--- config.mk ---
export PLATFORM = ihp-sg13g2
export DESIGN_NAME = m_cache_fill
export DESIGN_NICKNAME = d
export VERILOG_FILES = /design/src/rtl/m_cache_fill_pkg.sv /design/src/rtl/m_fill_assembler.sv /design/src/rtl/m_cache_fill.sv
export SDC_FILE = /design/constraint.sdc
export NUM_CORES = 1
export LEC_CHECK = 0
export BUFFER_PORTS_ARGS = -buffer_cell sg13g2_buf_1
export CAP_MARGIN = 20
export CORE_MARGIN = 22
export CORE_UTILIZATION = 47
export DETAILED_ROUTE_END_ITERATION = 12
export HOLD_SLACK_MARGIN = 0.02
export PLACE_DENSITY = 0.83
export SETUP_SLACK_MARGIN = 0.2
export SYNTH_ARGS = -nofsm -noshare
export SYNTH_HDL_FRONTEND = slang
export SYNTH_SLANG_ARGS = --single-unit
--- constraint.sdc ---
create_clock -name i_clk -period 1.3 [get_ports i_clk]
set_clock_uncertainty 0.15 [all_clocks]
set_input_delay 0.065 -clock i_clk [delete_from_list [all_inputs] [get_ports i_clk]]
set_output_delay 0.065 -clock i_clk [all_outputs]
set_load 0.05 [all_outputs]
--- src/rtl/m_cache_fill_pkg.sv ---
`default_nettype none
// ============================================================================
// Module  : m_cache_fill_pkg
// Brief   : Shared types and constants for the cache miss/refill controller.
// Revision: 1.0 - initial release
// ============================================================================
package m_cache_fill_pkg;

    localparam int c_EADDR_WIDTH = 32;
    localparam int c_LINE_WORDS  = 4;
    localparam int c_WORD_W      = 32;
    localparam int c_LINE_W      = c_LINE_WORDS * c_WORD_W;

    typedef logic [c_EADDR_WIDTH-1:0] eaddr_t;

    typedef enum logic [1:0] {
        FILL_IDLE    = 2'd0,
        FILL_FETCH   = 2'd1,
        FILL_INSTALL = 2'd2
    } fill_state_e;

    // Word address inside a line-aligned base; never carries into the tag bits.
    function automatic eaddr_t f_word_addr(input eaddr_t base, input logic [1:0] idx);
        return base | eaddr_t'({idx, 2'b00});
    endfunction

endpackage
`default_nettype wire

--- src/rtl/m_fill_assembler.sv ---
`default_nettype none
// ============================================================================
// Module  : m_fill_assembler
// Brief   : 4x32 response slot store with write pointer; presents the line in
//           address order, undoing the rotation of a wrapped fetch.
// Revision: 1.0 - initial release
// ============================================================================
module m_fill_assembler
    import m_cache_fill_pkg::*;
(
    input  logic                  clk,
    input  logic                  rst,
    input  logic                  i_clear,
    input  logic                  i_wr_en,
    input  logic [c_WORD_W-1:0]   i_wr_data,
    input  logic [1:0]            i_rot,
    output logic [c_LINE_W-1:0]   o_line
);

    logic [c_WORD_W-1:0] r_slot [c_LINE_WORDS];
    logic [1:0]          r_wptr;

    always_ff @(posedge clk) begin
        if (rst || i_clear) begin
            for (int i = 0; i < c_LINE_WORDS; i++) begin
                r_slot[i] <= '0;
            end
            r_wptr <= 2'd0;
        end else if (i_wr_en) begin
            r_slot[r_wptr] <= i_wr_data;
            r_wptr         <= r_wptr + 2'd1;
        end
    end

    // Slot i holds word (rot+i) mod 4, so word g lives in slot (g-rot) mod 4.
    for (genvar g = 0; g < c_LINE_WORDS; g++) begin : g_line
        logic [1:0] w_sidx;
        assign w_sidx = 2'(g) - i_rot;
        assign o_line[g*c_WORD_W +: c_WORD_W] = r_slot[w_sidx];
    end

endmodule
`default_nettype wire

--- src/rtl/m_cache_fill.sv ---
`default_nettype none
// ============================================================================
// Module  : m_cache_fill
// Brief   : Load-miss refill controller: fetches a 4-word line over a 32-bit
//           in-order memory port and drives one cache install cycle.
//           Option macro CACHE_FILL_CRITICAL_WORD_EN: critical-word-first fetch
//           with early release of the missed load.
// Revision: 1.0 - initial release
// ============================================================================
module m_cache_fill
    import m_cache_fill_pkg::*;
#(
    parameter int MAX_OUTST = 4
) (
    input  logic                  i_clk,
    input  logic                  i_rst,
    input  logic                  i_rd_valid,
    input  logic [c_EADDR_WIDTH-1:0] i_rd_addr,
    input  logic                  i_hit,
    output logic                  o_stall,
    output logic [c_EADDR_WIDTH-1:0] o_waddr,
    output logic                  o_bwe,
    output logic [c_LINE_W-1:0]   o_bdata,
    output logic                  o_mem_req,
    output logic [c_EADDR_WIDTH-1:0] o_mem_addr,
    input  logic                  i_mem_ack,
    input  logic                  i_mem_rvalid,
    input  logic [c_WORD_W-1:0]   i_mem_rdata,
    output logic [c_WORD_W-1:0]   o_fill_word
);

    fill_state_e          r_state;
    fill_state_e          w_state_nxt;
    eaddr_t               r_base;
    logic [1:0]           r_idx;
    logic [2:0]           r_iss;
    logic [2:0]           r_rcv;

    logic                 w_miss;
    logic                 w_start;
    logic                 w_req;
    logic                 w_rsp;
    logic                 w_last;
    logic                 w_busy_stall;
    logic [2:0]           w_outst;
    logic [1:0]           w_rot;
    logic [1:0]           w_ridx;
    eaddr_t               w_start_addr;
    logic [c_LINE_W-1:0]  w_line;
    logic [c_WORD_W-1:0]  w_line_word;

    assign w_miss      = i_rd_valid & ~i_hit;
    assign w_outst     = r_iss - r_rcv;
    assign w_req       = (r_state == FILL_FETCH) && (r_iss < 3'(c_LINE_WORDS))
                         && (w_outst < 3'(MAX_OUTST));
    assign w_rsp       = (r_state == FILL_FETCH) && i_mem_rvalid && (r_rcv < 3'(c_LINE_WORDS));
    assign w_last      = w_rsp && (r_rcv == 3'(c_LINE_WORDS - 1));
    assign w_ridx      = r_iss[1:0] + w_rot;
    assign w_line_word = w_line[{r_idx, 5'd0} +: c_WORD_W];

    assign o_mem_req   = w_req;
    assign o_mem_addr  = f_word_addr(r_base, w_ridx);
    assign o_waddr     = r_base;
    assign o_bdata     = w_line;

`ifdef CACHE_FILL_CRITICAL_WORD_EN
    logic   r_early;
    logic   r_pend;
    eaddr_t r_paddr;
    logic   w_first_rsp;
    logic   w_released;
    logic   w_hold;

    assign w_first_rsp  = w_rsp && (r_rcv == 3'd0);
    assign w_released   = (r_state != FILL_IDLE) && (r_early || w_first_rsp);
    // A miss seen after the early release waits in r_pend until the fill ends.
    assign w_hold       = r_pend || (w_released && w_miss);
    assign w_start      = (r_state == FILL_IDLE) && (r_pend || w_miss);
    assign w_start_addr = r_pend ? r_paddr : i_rd_addr;
    assign w_rot        = r_idx;
    assign o_stall      = ~i_rst & ((w_busy_stall & ~w_released) | w_hold);
    assign o_fill_word  = w_first_rsp ? i_mem_rdata : w_line_word;

    always_ff @(posedge i_clk) begin
        if (i_rst) begin
            r_early <= 1'b0;
            r_pend  <= 1'b0;
            r_paddr <= '0;
        end else begin
            if (r_state == FILL_INSTALL) begin
                r_early <= 1'b0;
            end else if (w_first_rsp) begin
                r_early <= 1'b1;
            end
            if (r_state == FILL_IDLE) begin
                r_pend <= 1'b0;
            end else if (w_released && w_miss && !r_pend) begin
                r_pend  <= 1'b1;
                r_paddr <= i_rd_addr;
            end
        end
    end
`else
    assign w_start      = (r_state == FILL_IDLE) && w_miss;
    assign w_start_addr = i_rd_addr;
    assign w_rot        = 2'd0;
    assign o_stall      = ~i_rst & w_busy_stall;
    assign o_fill_word  = w_line_word;
`endif

    always_comb begin
        w_state_nxt  = r_state;
        w_busy_stall = 1'b0;
        o_bwe        = 1'b0;
        case (r_state)
            FILL_IDLE: begin
                if (w_start) begin
                    w_busy_stall = 1'b1;
                    w_state_nxt  = FILL_FETCH;
                end
            end
            FILL_FETCH: begin
                w_busy_stall = 1'b1;
                if (w_last) begin
                    w_state_nxt = FILL_INSTALL;
                end
            end
            FILL_INSTALL: begin
                w_busy_stall = 1'b1;
                o_bwe        = 1'b1;
                w_state_nxt  = FILL_IDLE;
            end
            default: begin
                w_state_nxt = FILL_IDLE;
            end
        endcase
    end

    always_ff @(posedge i_clk) begin
        if (i_rst) begin
            r_state <= FILL_IDLE;
            r_base  <= '0;
            r_idx   <= 2'd0;
            r_iss   <= 3'd0;
            r_rcv   <= 3'd0;
        end else begin
            r_state <= w_state_nxt;
            if (w_start) begin
                r_base <= w_start_addr & ~eaddr_t'(4'hF);
                r_idx  <= w_start_addr[3:2];
                r_iss  <= 3'd0;
                r_rcv  <= 3'd0;
            end else begin
                if (w_req && i_mem_ack) begin
                    r_iss <= r_iss + 3'd1;
                end
                if (w_rsp) begin
                    r_rcv <= r_rcv + 3'd1;
                end
            end
        end
    end

    m_fill_assembler u_asm (
        .clk       (i_clk),
        .rst       (i_rst),
        .i_clear   (w_start),
        .i_wr_en   (w_rsp),
        .i_wr_data (i_mem_rdata),
        .i_rot     (w_rot),
        .o_line    (w_line)
    );

endmodule
`default_nettype wire

==> results.md, run 1 <==
STA:
- The headroom to the max-slew limit is 89.05%.
- The number of max-fanout violations in the final report is 1.
- Setup repair after global routing could not meet its margin everywhere.
- The maximum clock frequency is roughly 690 MHz.
- The count of final hold-check violations is 0.
- The shortest clock period the worst path allows after layout is between 1000 and 1500 ps.
- At the pin with the least slew margin, the transition time is 274.6 ps.
- The max-slew violation total from the final report was 0.
- The worst path uses 111.0% of the clock period.
- Setup slack on the critical path of the routed design comes to -142.6 ps.
- The final setup violation count is 165.

Clock network:
- The clock drives 168 sinks.
- The worst-skew pair later-pin latency is 380 ps.
- TritonCTS built the clock tree.
- The clock-pin slew reported for the worst setup and hold paths after clock tree synthesis is 30 ps.
- The H-tree was split into 5 levels.
- The clock tree root buffer cell is sg13g2_buf_8.
- The number of CTS-inserted buffers is between 40 and 50.
- The maximum clock insertion buffer count is 3.

Floorplan:
- In this run the standard cell core region covers between 30000 and 40000 um^2.
- The number of tap cells inserted is 0.
- Once the floorplan was initialized, standard cells occupied about half of the core.
- The die is 222.2 um wide.
- a little under 300 I/O pins were placed.
- The floorplan row count is 46.
- The overall die height is 222.2 um.
- The die area is 49390 um^2.

Drt:
- The residual DRC count is 0.
- The number of antenna-violating nets in the routed design is 0.
- Detailed routing inserted a total of 8898 vias.
- Dividing the detail-routed wire length by the instance count gives 37.61 um.
- For this run, the detailed router's first-pass iteration total came to 5.
- After detailed routing, the total wire length is 54.94 mm.
- Using the TritonRoute via totals, the vias-per-cell ratio works out to 6.090.
- After the first detailed-routing iteration, the DRC count stood at ~790.

Logic synthesis:
- The most common cell in the netlist is sg13g2_nand2_1.
- By count the netlist is led by 191 x sg13g2_nand2_1, 168 x sg13g2_dfrbpq_1, 68 x sg13g2_a21oi_1, 68 x sg13g2_o21ai_1, 58 x sg13g2_buf_1.
- The share of the synthesized area in the top cell type is 55.12%.
- After synthesis, the cell types taking the most area are sg13g2_dfrbpq_1 55%, sg13g2_nand2_1 9.3%, sg13g2_mux4_1 8.2%, sg13g2_a21oi_1 4.1%, sg13g2_mux2_1 4.1%.
- The commonest register cell after synthesis is sg13g2_dfrbpq_1.
- The synthesized design contains roughly 170 register bits.
- The synthesized netlist contains 29 unique library cells.
- For this run, the number of Yosys warnings is 1.
- The cell count after synthesis is between 800 and 900.
- Sequential cells were found to cover 55.12% of the synthesized design area.
- Each instance of the synthesized netlist takes up on average 18.53 um^2.
- The combined area of all synthesized cells is 14930 um^2.
- The library cell occupying the most area in the post-synthesis netlist is sg13g2_dfrbpq_1.

Setup path:
- Traced cell by cell, the critical path runs through nand2_2 > buf_1 > nor3_2 > nand3_1 > nand2_2 > buf_8 > buf_16 > mux2_1.
- The worst setup path is launched from a flop.
- Along the worst path, the maximum fanout reaches 8.
- The largest single stage delay on the critical path is 210 ps.
- The number of cells traversed by the worst register-to-register path is 8.
- Among the stages of the critical path, the cell type that occurs most often is sg13g2_nand2_2.
- The capturing element type of the critical path is a flop.
- The slowest stage of the critical path is the sg13g2_dfrbpq_2 cell.
- The data arrival at the endpoint of the critical path is 1550 ps.
- The data required time at the worst endpoint is 1410 ps.
- The type of the setup path with the least slack is reg -> reg.

Cells and area:
- The synthesis-to-finish area growth is 71.39%.
- The share of final-layout standard cells stronger than drive strength 1 is 30.60%.
- The final layout contains 1525 nets.
- The number of diodes is 0.
- The number of filler cells placed in the layout is roughly 920.

Placed design:
- The number of buffer cells added on primary ports is 288.
- The weighted congestion at the end of routability-driven global placement is 0.5993.
- The placed wire-length estimate is about 30 mm.
- At the placement stage, the worst setup path has a slack of -133.5 ps.

GRT:
- Global routing consumed, over all layers together, 12.94% of the routing resources.
- The maximum number of pins on one net before global-route repair is 17.
- After global routing the overflow that remains totals 0.
- The number of global-route vias before repair came to 8444.
- The first global-routing pass estimated about 70 mm of wire.
- The routing layer with the top usage in global route is Metal2.
- In the global route stage, Metal2 resource usage came out at 34.73%.
- The initial antenna violation count came to 0.
- The global-route Metal3 utilization is 17.95%.
- The Metal4 global-route usage is ~1.2%.

Pwr:
- The ratio of total power to cell area is 561.2 nW/um^2.
- VDD sags by at most ~6.8 mV.
- After layout, the design draws a total of 14360 uW.
- Summed over all cells, the static leakage comes to 0.6576 uW.

Run status:
- The flow ran to the end, but the final reports show violations.
- The checks that failed: max-fanout violations, negative setup slack.

Worst hold path:
- The class of the most critical hold timing path is in -> reg.
- The depth of the worst hold-timing path is 6.

Run:
- The number of max-capacitance violations reported is 0.
routing by layer:
layer	vias to the layer above	routed length, um
Metal1	3972	-
Metal2	4417	28320
Metal3	503	21910
Metal4	6	4678
Metal5	-	27
layout make-up:
type                       instances  area (um^2)  area share (%)
clock inverter                     8        43.55          0.1702
sequential                       168         8243           32.21
clock buffer                      49         1504           5.877
multi-input combinational        499         6301           24.62
tie                              174         1263           4.934
inverter                          38        206.8          0.8082
timing repair buffer             525         8031           31.38
logic make-up after synthesis:
kind of cell / count (synthesis) / share of synthesized area (%)
compound gates: 138 / 8.420
xor+xnor: 4 / 0.3888
buf+inv: 137 / 8.141
flops: 168 / 55.12
mux: 66 / 12.30
other cells: 2 / 0.09721
simple gates: 291 / 15.54
per-stage QoR:
step           cell area [um^2]  cells  utilization, %  hold WS (ps)  TNS (ps)
2_1_floorplan             16790    978               -         7.671         0
3_3_place_gp              19300   1273           62.32         81.17     -3008
3_5_place_dp              19300   1273           62.32         87.44     -4268
4_1_cts                   24330   1442           78.57        -12.43     -3513
5_1_grt                   25590   1461           82.65         50.73    -29640
6_report                  25590   1461           82.65         75.14    -12060
registers in the layout, summed over array words and instances (netlist names):
signal	cells
o_waddr	28
r_idx	2
r_iss	3
r_rcv	3
r_state	2
u_asm.r_slot	128
u_asm.r_wptr	2
final timing paths:
| kind | slack [ps] | start | to |
|---|---|---|---|
| setup / recovery | -140 | r_state[0] | u_asm.r_slot[3][10] |
| hold / removal | 80 | i_rst | u_asm.r_slot[0][2] |
| setup reg to reg | -140 | r_state[0] | u_asm.r_slot[3][10] |
| hold reg to reg | 160 | u_asm.r_slot[2][31] | u_asm.r_slot[2][31] |
critical path, delay by kind of cell (launching register included):
family | cells | cell delay (ps)
muxes | 1 | 160
DFF | 1 | 210
buffers and inverters | 3 | 290
and+or+nand+nor | 4 | 500
where the power goes:
part / switching [uW] / internal [uW]
clock network: 1900 / 3670
logic: 860 / 734
registers: 69.5 / 7130
total: 2830 / 11500
repair_timing:
action / CTS / global route
cloned: 0 / 0
setup buffers: 46 / 19
pin swaps: 38 / 36
endpoints found under the hold margin: 165 / 0
hold buffers: 66 / 0
setup endpoints to repair: 202 / 215
gates resized for setup: 244 / 154
cell usage in the layout (no fill, tap or decap):
cell type and count:
sg13g2_buf_1 273, sg13g2_tiehi 168, sg13g2_dfrbpq_1 161, sg13g2_nand2_2 129, sg13g2_buf_8 117, sg13g2_buf_16 72
sg13g2_o21ai_1 68, sg13g2_dlygate4sd3_1 66, sg13g2_nand2_1 65, sg13g2_a21oi_2 64, sg13g2_inv_1 46, sg13g2_buf_2 40
sg13g2_nand3_1 35, sg13g2_mux2_1 34, sg13g2_and2_1 33, sg13g2_mux4_1 32, sg13g2_nor2_1 8, sg13g2_dfrbpq_2 7
sg13g2_tielo 6, sg13g2_buf_4 6, sg13g2_xnor2_1 4, sg13g2_nor2b_2 4, sg13g2_a21oi_1 4, sg13g2_nor2b_1 3
sg13g2_nand2b_1 3, sg13g2_nor3_2 2, sg13g2_nor2_2 2, sg13g2_and3_2 2, sg13g2_nor4_1 2, sg13g2_nor4_2 1
sg13g2_and2_2 1, sg13g2_nand4_1 1, sg13g2_a22oi_1 1, sg13g2_a21o_1 1
No activity file was read; power rests on OpenSTA's default activity.
==> run 2: changes to the inputs <==
RECOVER_POWER = 25   (was not set)
==> run 2 against run 1 <==
  * The flow still finishes with violations (max-fanout violations, negative setup slack)
  * Core utilization down 0.082 points
  * Sequential cell count did not move
  * Clock power is essentially flat
  * Largest power group unchanged
  * Hold slack worse by 3.6 ps
  * Routed wire length is essentially flat
  * Fmax decreased by 0.51%
  * Die area did not move
==> results.md, run 2 (synthesis results as in run 1) <==
Pwr:
- In this run the power density over the cells is 561.6 nW/um^2.
- IR analysis of the VDD net gives a maximum drop of 6.800 mV.
- The static leakage power is 0.6568 uW.

Run status:
- The flow ran to the end, but the final reports show violations.
- The checks that failed: max-fanout violations, negative setup slack.

STA:
- The headroom to the max-slew limit is 89.08%.
- The count of final hold-check violations is 0.
- The shortest clock period the worst path allows after layout is 1450 ps.
- The slew of the pin with the lowest slew margin is roughly 270 ps.
- Across all hold checks on the routed design, the worst slack comes to 71.56 ps.
- The final setup violation count is 165.
- Across all setup checks in the final design, the least slack found is -149.9 ps.
- Setup repair after global routing could not meet its margin everywhere.
- The number of max-fanout violations in the final report is 1.
- Static timing analysis puts the maximum clock frequency at between 600 and 700 MHz.
- The max-slew violation total from the final report is 0.
- In the finished design, the share of the clock period the worst path needs comes to 111.5%.
- The aggregate negative setup slack is -12930 ps.

Setup path:
- The slowest stage of the critical path belongs to the cell sg13g2_dfrbpq_2.
- The register-to-register setup slack is -150 ps.
- For this run, the slowest stage of the critical path takes 210 ps.
- The data required time at the worst endpoint is 1410 ps.
- The maximum net fanout on the critical path is 8.
- The worst register-to-register path has a depth of 8.
- The capturing element type of the critical path is a flop.
- Data on the critical path arrives at its endpoint at approximately 1600 ps.
- STA classifies the critical path startpoint as a flop.
- Walking the worst path, the cells encountered are nand2_2 > buf_1 > nor3_2 > nand3_1 > nand2_2 > buf_8 > buf_16 > mux2_1.
- The critical path in this run is classified as reg -> reg.
- The endpoint of the most critical register-to-register path is u_asm.r_slot[3][10].
- The most prevalent standard cell on the critical path is sg13g2_nand2_2.
- The startpoint identified for the worst register-to-register timing path is r_state[0].

Cells and area:
- The library cell used most frequently in the layout, excluding fill and tap cells, is sg13g2_buf_1.
- The final net count is approximately 1500.
- The share of final-layout standard cells stronger than drive strength 1 is approximately 30%.
- The register with the most flip-flops in the layout has 128 of them.
- The total non-filler cell area in the finished layout is around 26000 um^2.
- The top cell types in the final layout, fill and taps aside, are 287 x sg13g2_buf_1, 168 x sg13g2_tiehi, 161 x sg13g2_dfrbpq_1.
- The register name with the most flops is u_asm.r_slot.
- The synthesis-to-finish area growth is 71.21%.
- The final cell utilization of the core is ~83%.
- The number of diodes is 0.

Clock network:
- For this design, the sink count on the clock tree is 168.
- The longest clock path from root to sink contains 3 buffers.
- The worst-skew pair later-pin latency is 390 ps.
- TritonCTS created 49 clock buffers.
- The clock tree root buffer cell is sg13g2_buf_8.
- The TritonCTS clock tree is built.
- The H-tree generated during clock tree synthesis spans 5 levels.
- After clock tree synthesis, the clock-pin slew on the worst setup and hold paths is 30 ps.

Drt:
- The routed layout has 8895 vias.
- Dividing the detail-routed wire length by the instance count gives 37.59 um.
- The wire length on Metal4 is 4.582 mm.
- The number of optimization iterations in the first detailed-route pass is 7.
- The count of nets left with antenna violations once routing finished came out at 0.
- After the first detailed-routing iteration, the DRC count stood at 770.
- The total wire length is 54.93 mm.
- The Metal3 layer wire length in the routed design is 21.87 mm.
- The total routed wire length on the Metal2 layer is 28.47 mm.
- In the routed layout, each cell is associated on average with a via count of 6.088.
- For this run, design rule violations remaining after detail routing come to 0.

Floorplan:
- The top-level port count is between 200 and 300.
- The placeable core area is 30960 um^2.
- The initial utilization of the core area, before any placement, comes to 48.22%.
- The floorplan row count is 46.
- From left edge to right edge, the die measures 222.2 um.
- For this floorplan the total number of well-tap instances is 0.
- The die area is ~49000 um^2.
- The die is 222.2 um tall.

Worst hold path:
- The min-delay analysis places its worst path in the category in -> reg.
- The worst min-delay path endpoint is u_asm.r_slot[1][22].
- The worst hold path was traced through 5 stages.
- The worst hold path begins at i_rst.

Placed design:
- The placed wire-length estimate is ~30 mm.
- The number of buffer cells added on primary ports is 288.
- The total cell area at the placement stage is between 15000 and 20000 um^2.
- The weighted congestion at the end of routability-driven global placement is approximately 0.6.

GRT:
- The number of global-route vias before repair is 8444.
- The maximum number of pins on one net before global-route repair is 17.
- The initial antenna violation count was 0.
- Across every metal layer, demand over resource in global routing totals 12.94%.
- The first global-routing pass estimated a little over 70 mm of wire.
- The residual overflow from global routing is 0.

Run:
- The tool flagged a number of max-cap violations equal to 0.
run 2: cell types whose count changed in the layout (fill, tap and decap cells not counted):
| cell | before | now |
|---|---|---|
| sg13g2_buf_1 | 273 | 287 |
| sg13g2_buf_2 | 40 | 26 |
run 2: power breakdown:
group / internal, uW / switching, uW
clock: 3670 / 1900
sequential: 7130 / 69.2
combinational: 733 / 859
run 2: routing by layer:
layer | share of wire, % | track usage (%)
Metal2 | 52 | 34.73
Metal4 | 8.3 | 1.162
Metal5 | 0.0055 | 0
Metal3 | 40 | 17.95
run 2: how the worst max path moves through the flow:
stage	from	to	slack (ps)	cells past startpoint
finish	r_state[0]	u_asm.r_slot[3][10]	-150	8
global route	r_state[0]	u_asm.r_slot[3][23]	-270	8
CTS	r_rcv[0]	o_mem_req	-110	6
detailed placement	r_state[0]	u_asm.r_slot[2][5]	-130	8
global placement	r_state[0]	u_asm.r_slot[2][3]	-120	8
floorplan	r_state[0]	u_asm.r_slot[3][0]	70	6
run 2: cell type report:
cell class | count | area (um^2)
sequential | 168 | 8243
timing repair buffer | 525 | 8005
tie | 174 | 1263
fill | 928 | 5398
multi-input combinational | 499 | 6301
clock buffer | 49 | 1504
clock inverter | 8 | 43.55
inverter | 38 | 206.8
run 2: timing repair:
action,in CTS,in global routing
hold endpoints to repair,165,0
setup buffers,46,19
resized for setup,244,154
pin swaps,38,36
hold buffers,66,0
setup endpoints to repair,202,215
run 2: worst max-delay path: cells and delay by family, from the launching register on:
family	cells	cell delay [ps]
AND/OR/NAND/NOR	4	510
buffers and inverters	3	290
flip-flops	1	210
multiplexers	1	160
run 2: metrics by stage:
stage,total power (uW),instances,setup slack [ps]
finish,14360,1461,-149.9
global route,14640,1461,-267.3
CTS,13990,1442,-107.4
detailed placement,8286,1273,-133.5
global placement,8264,1273,-123.1
floorplan,7959,978,69.70
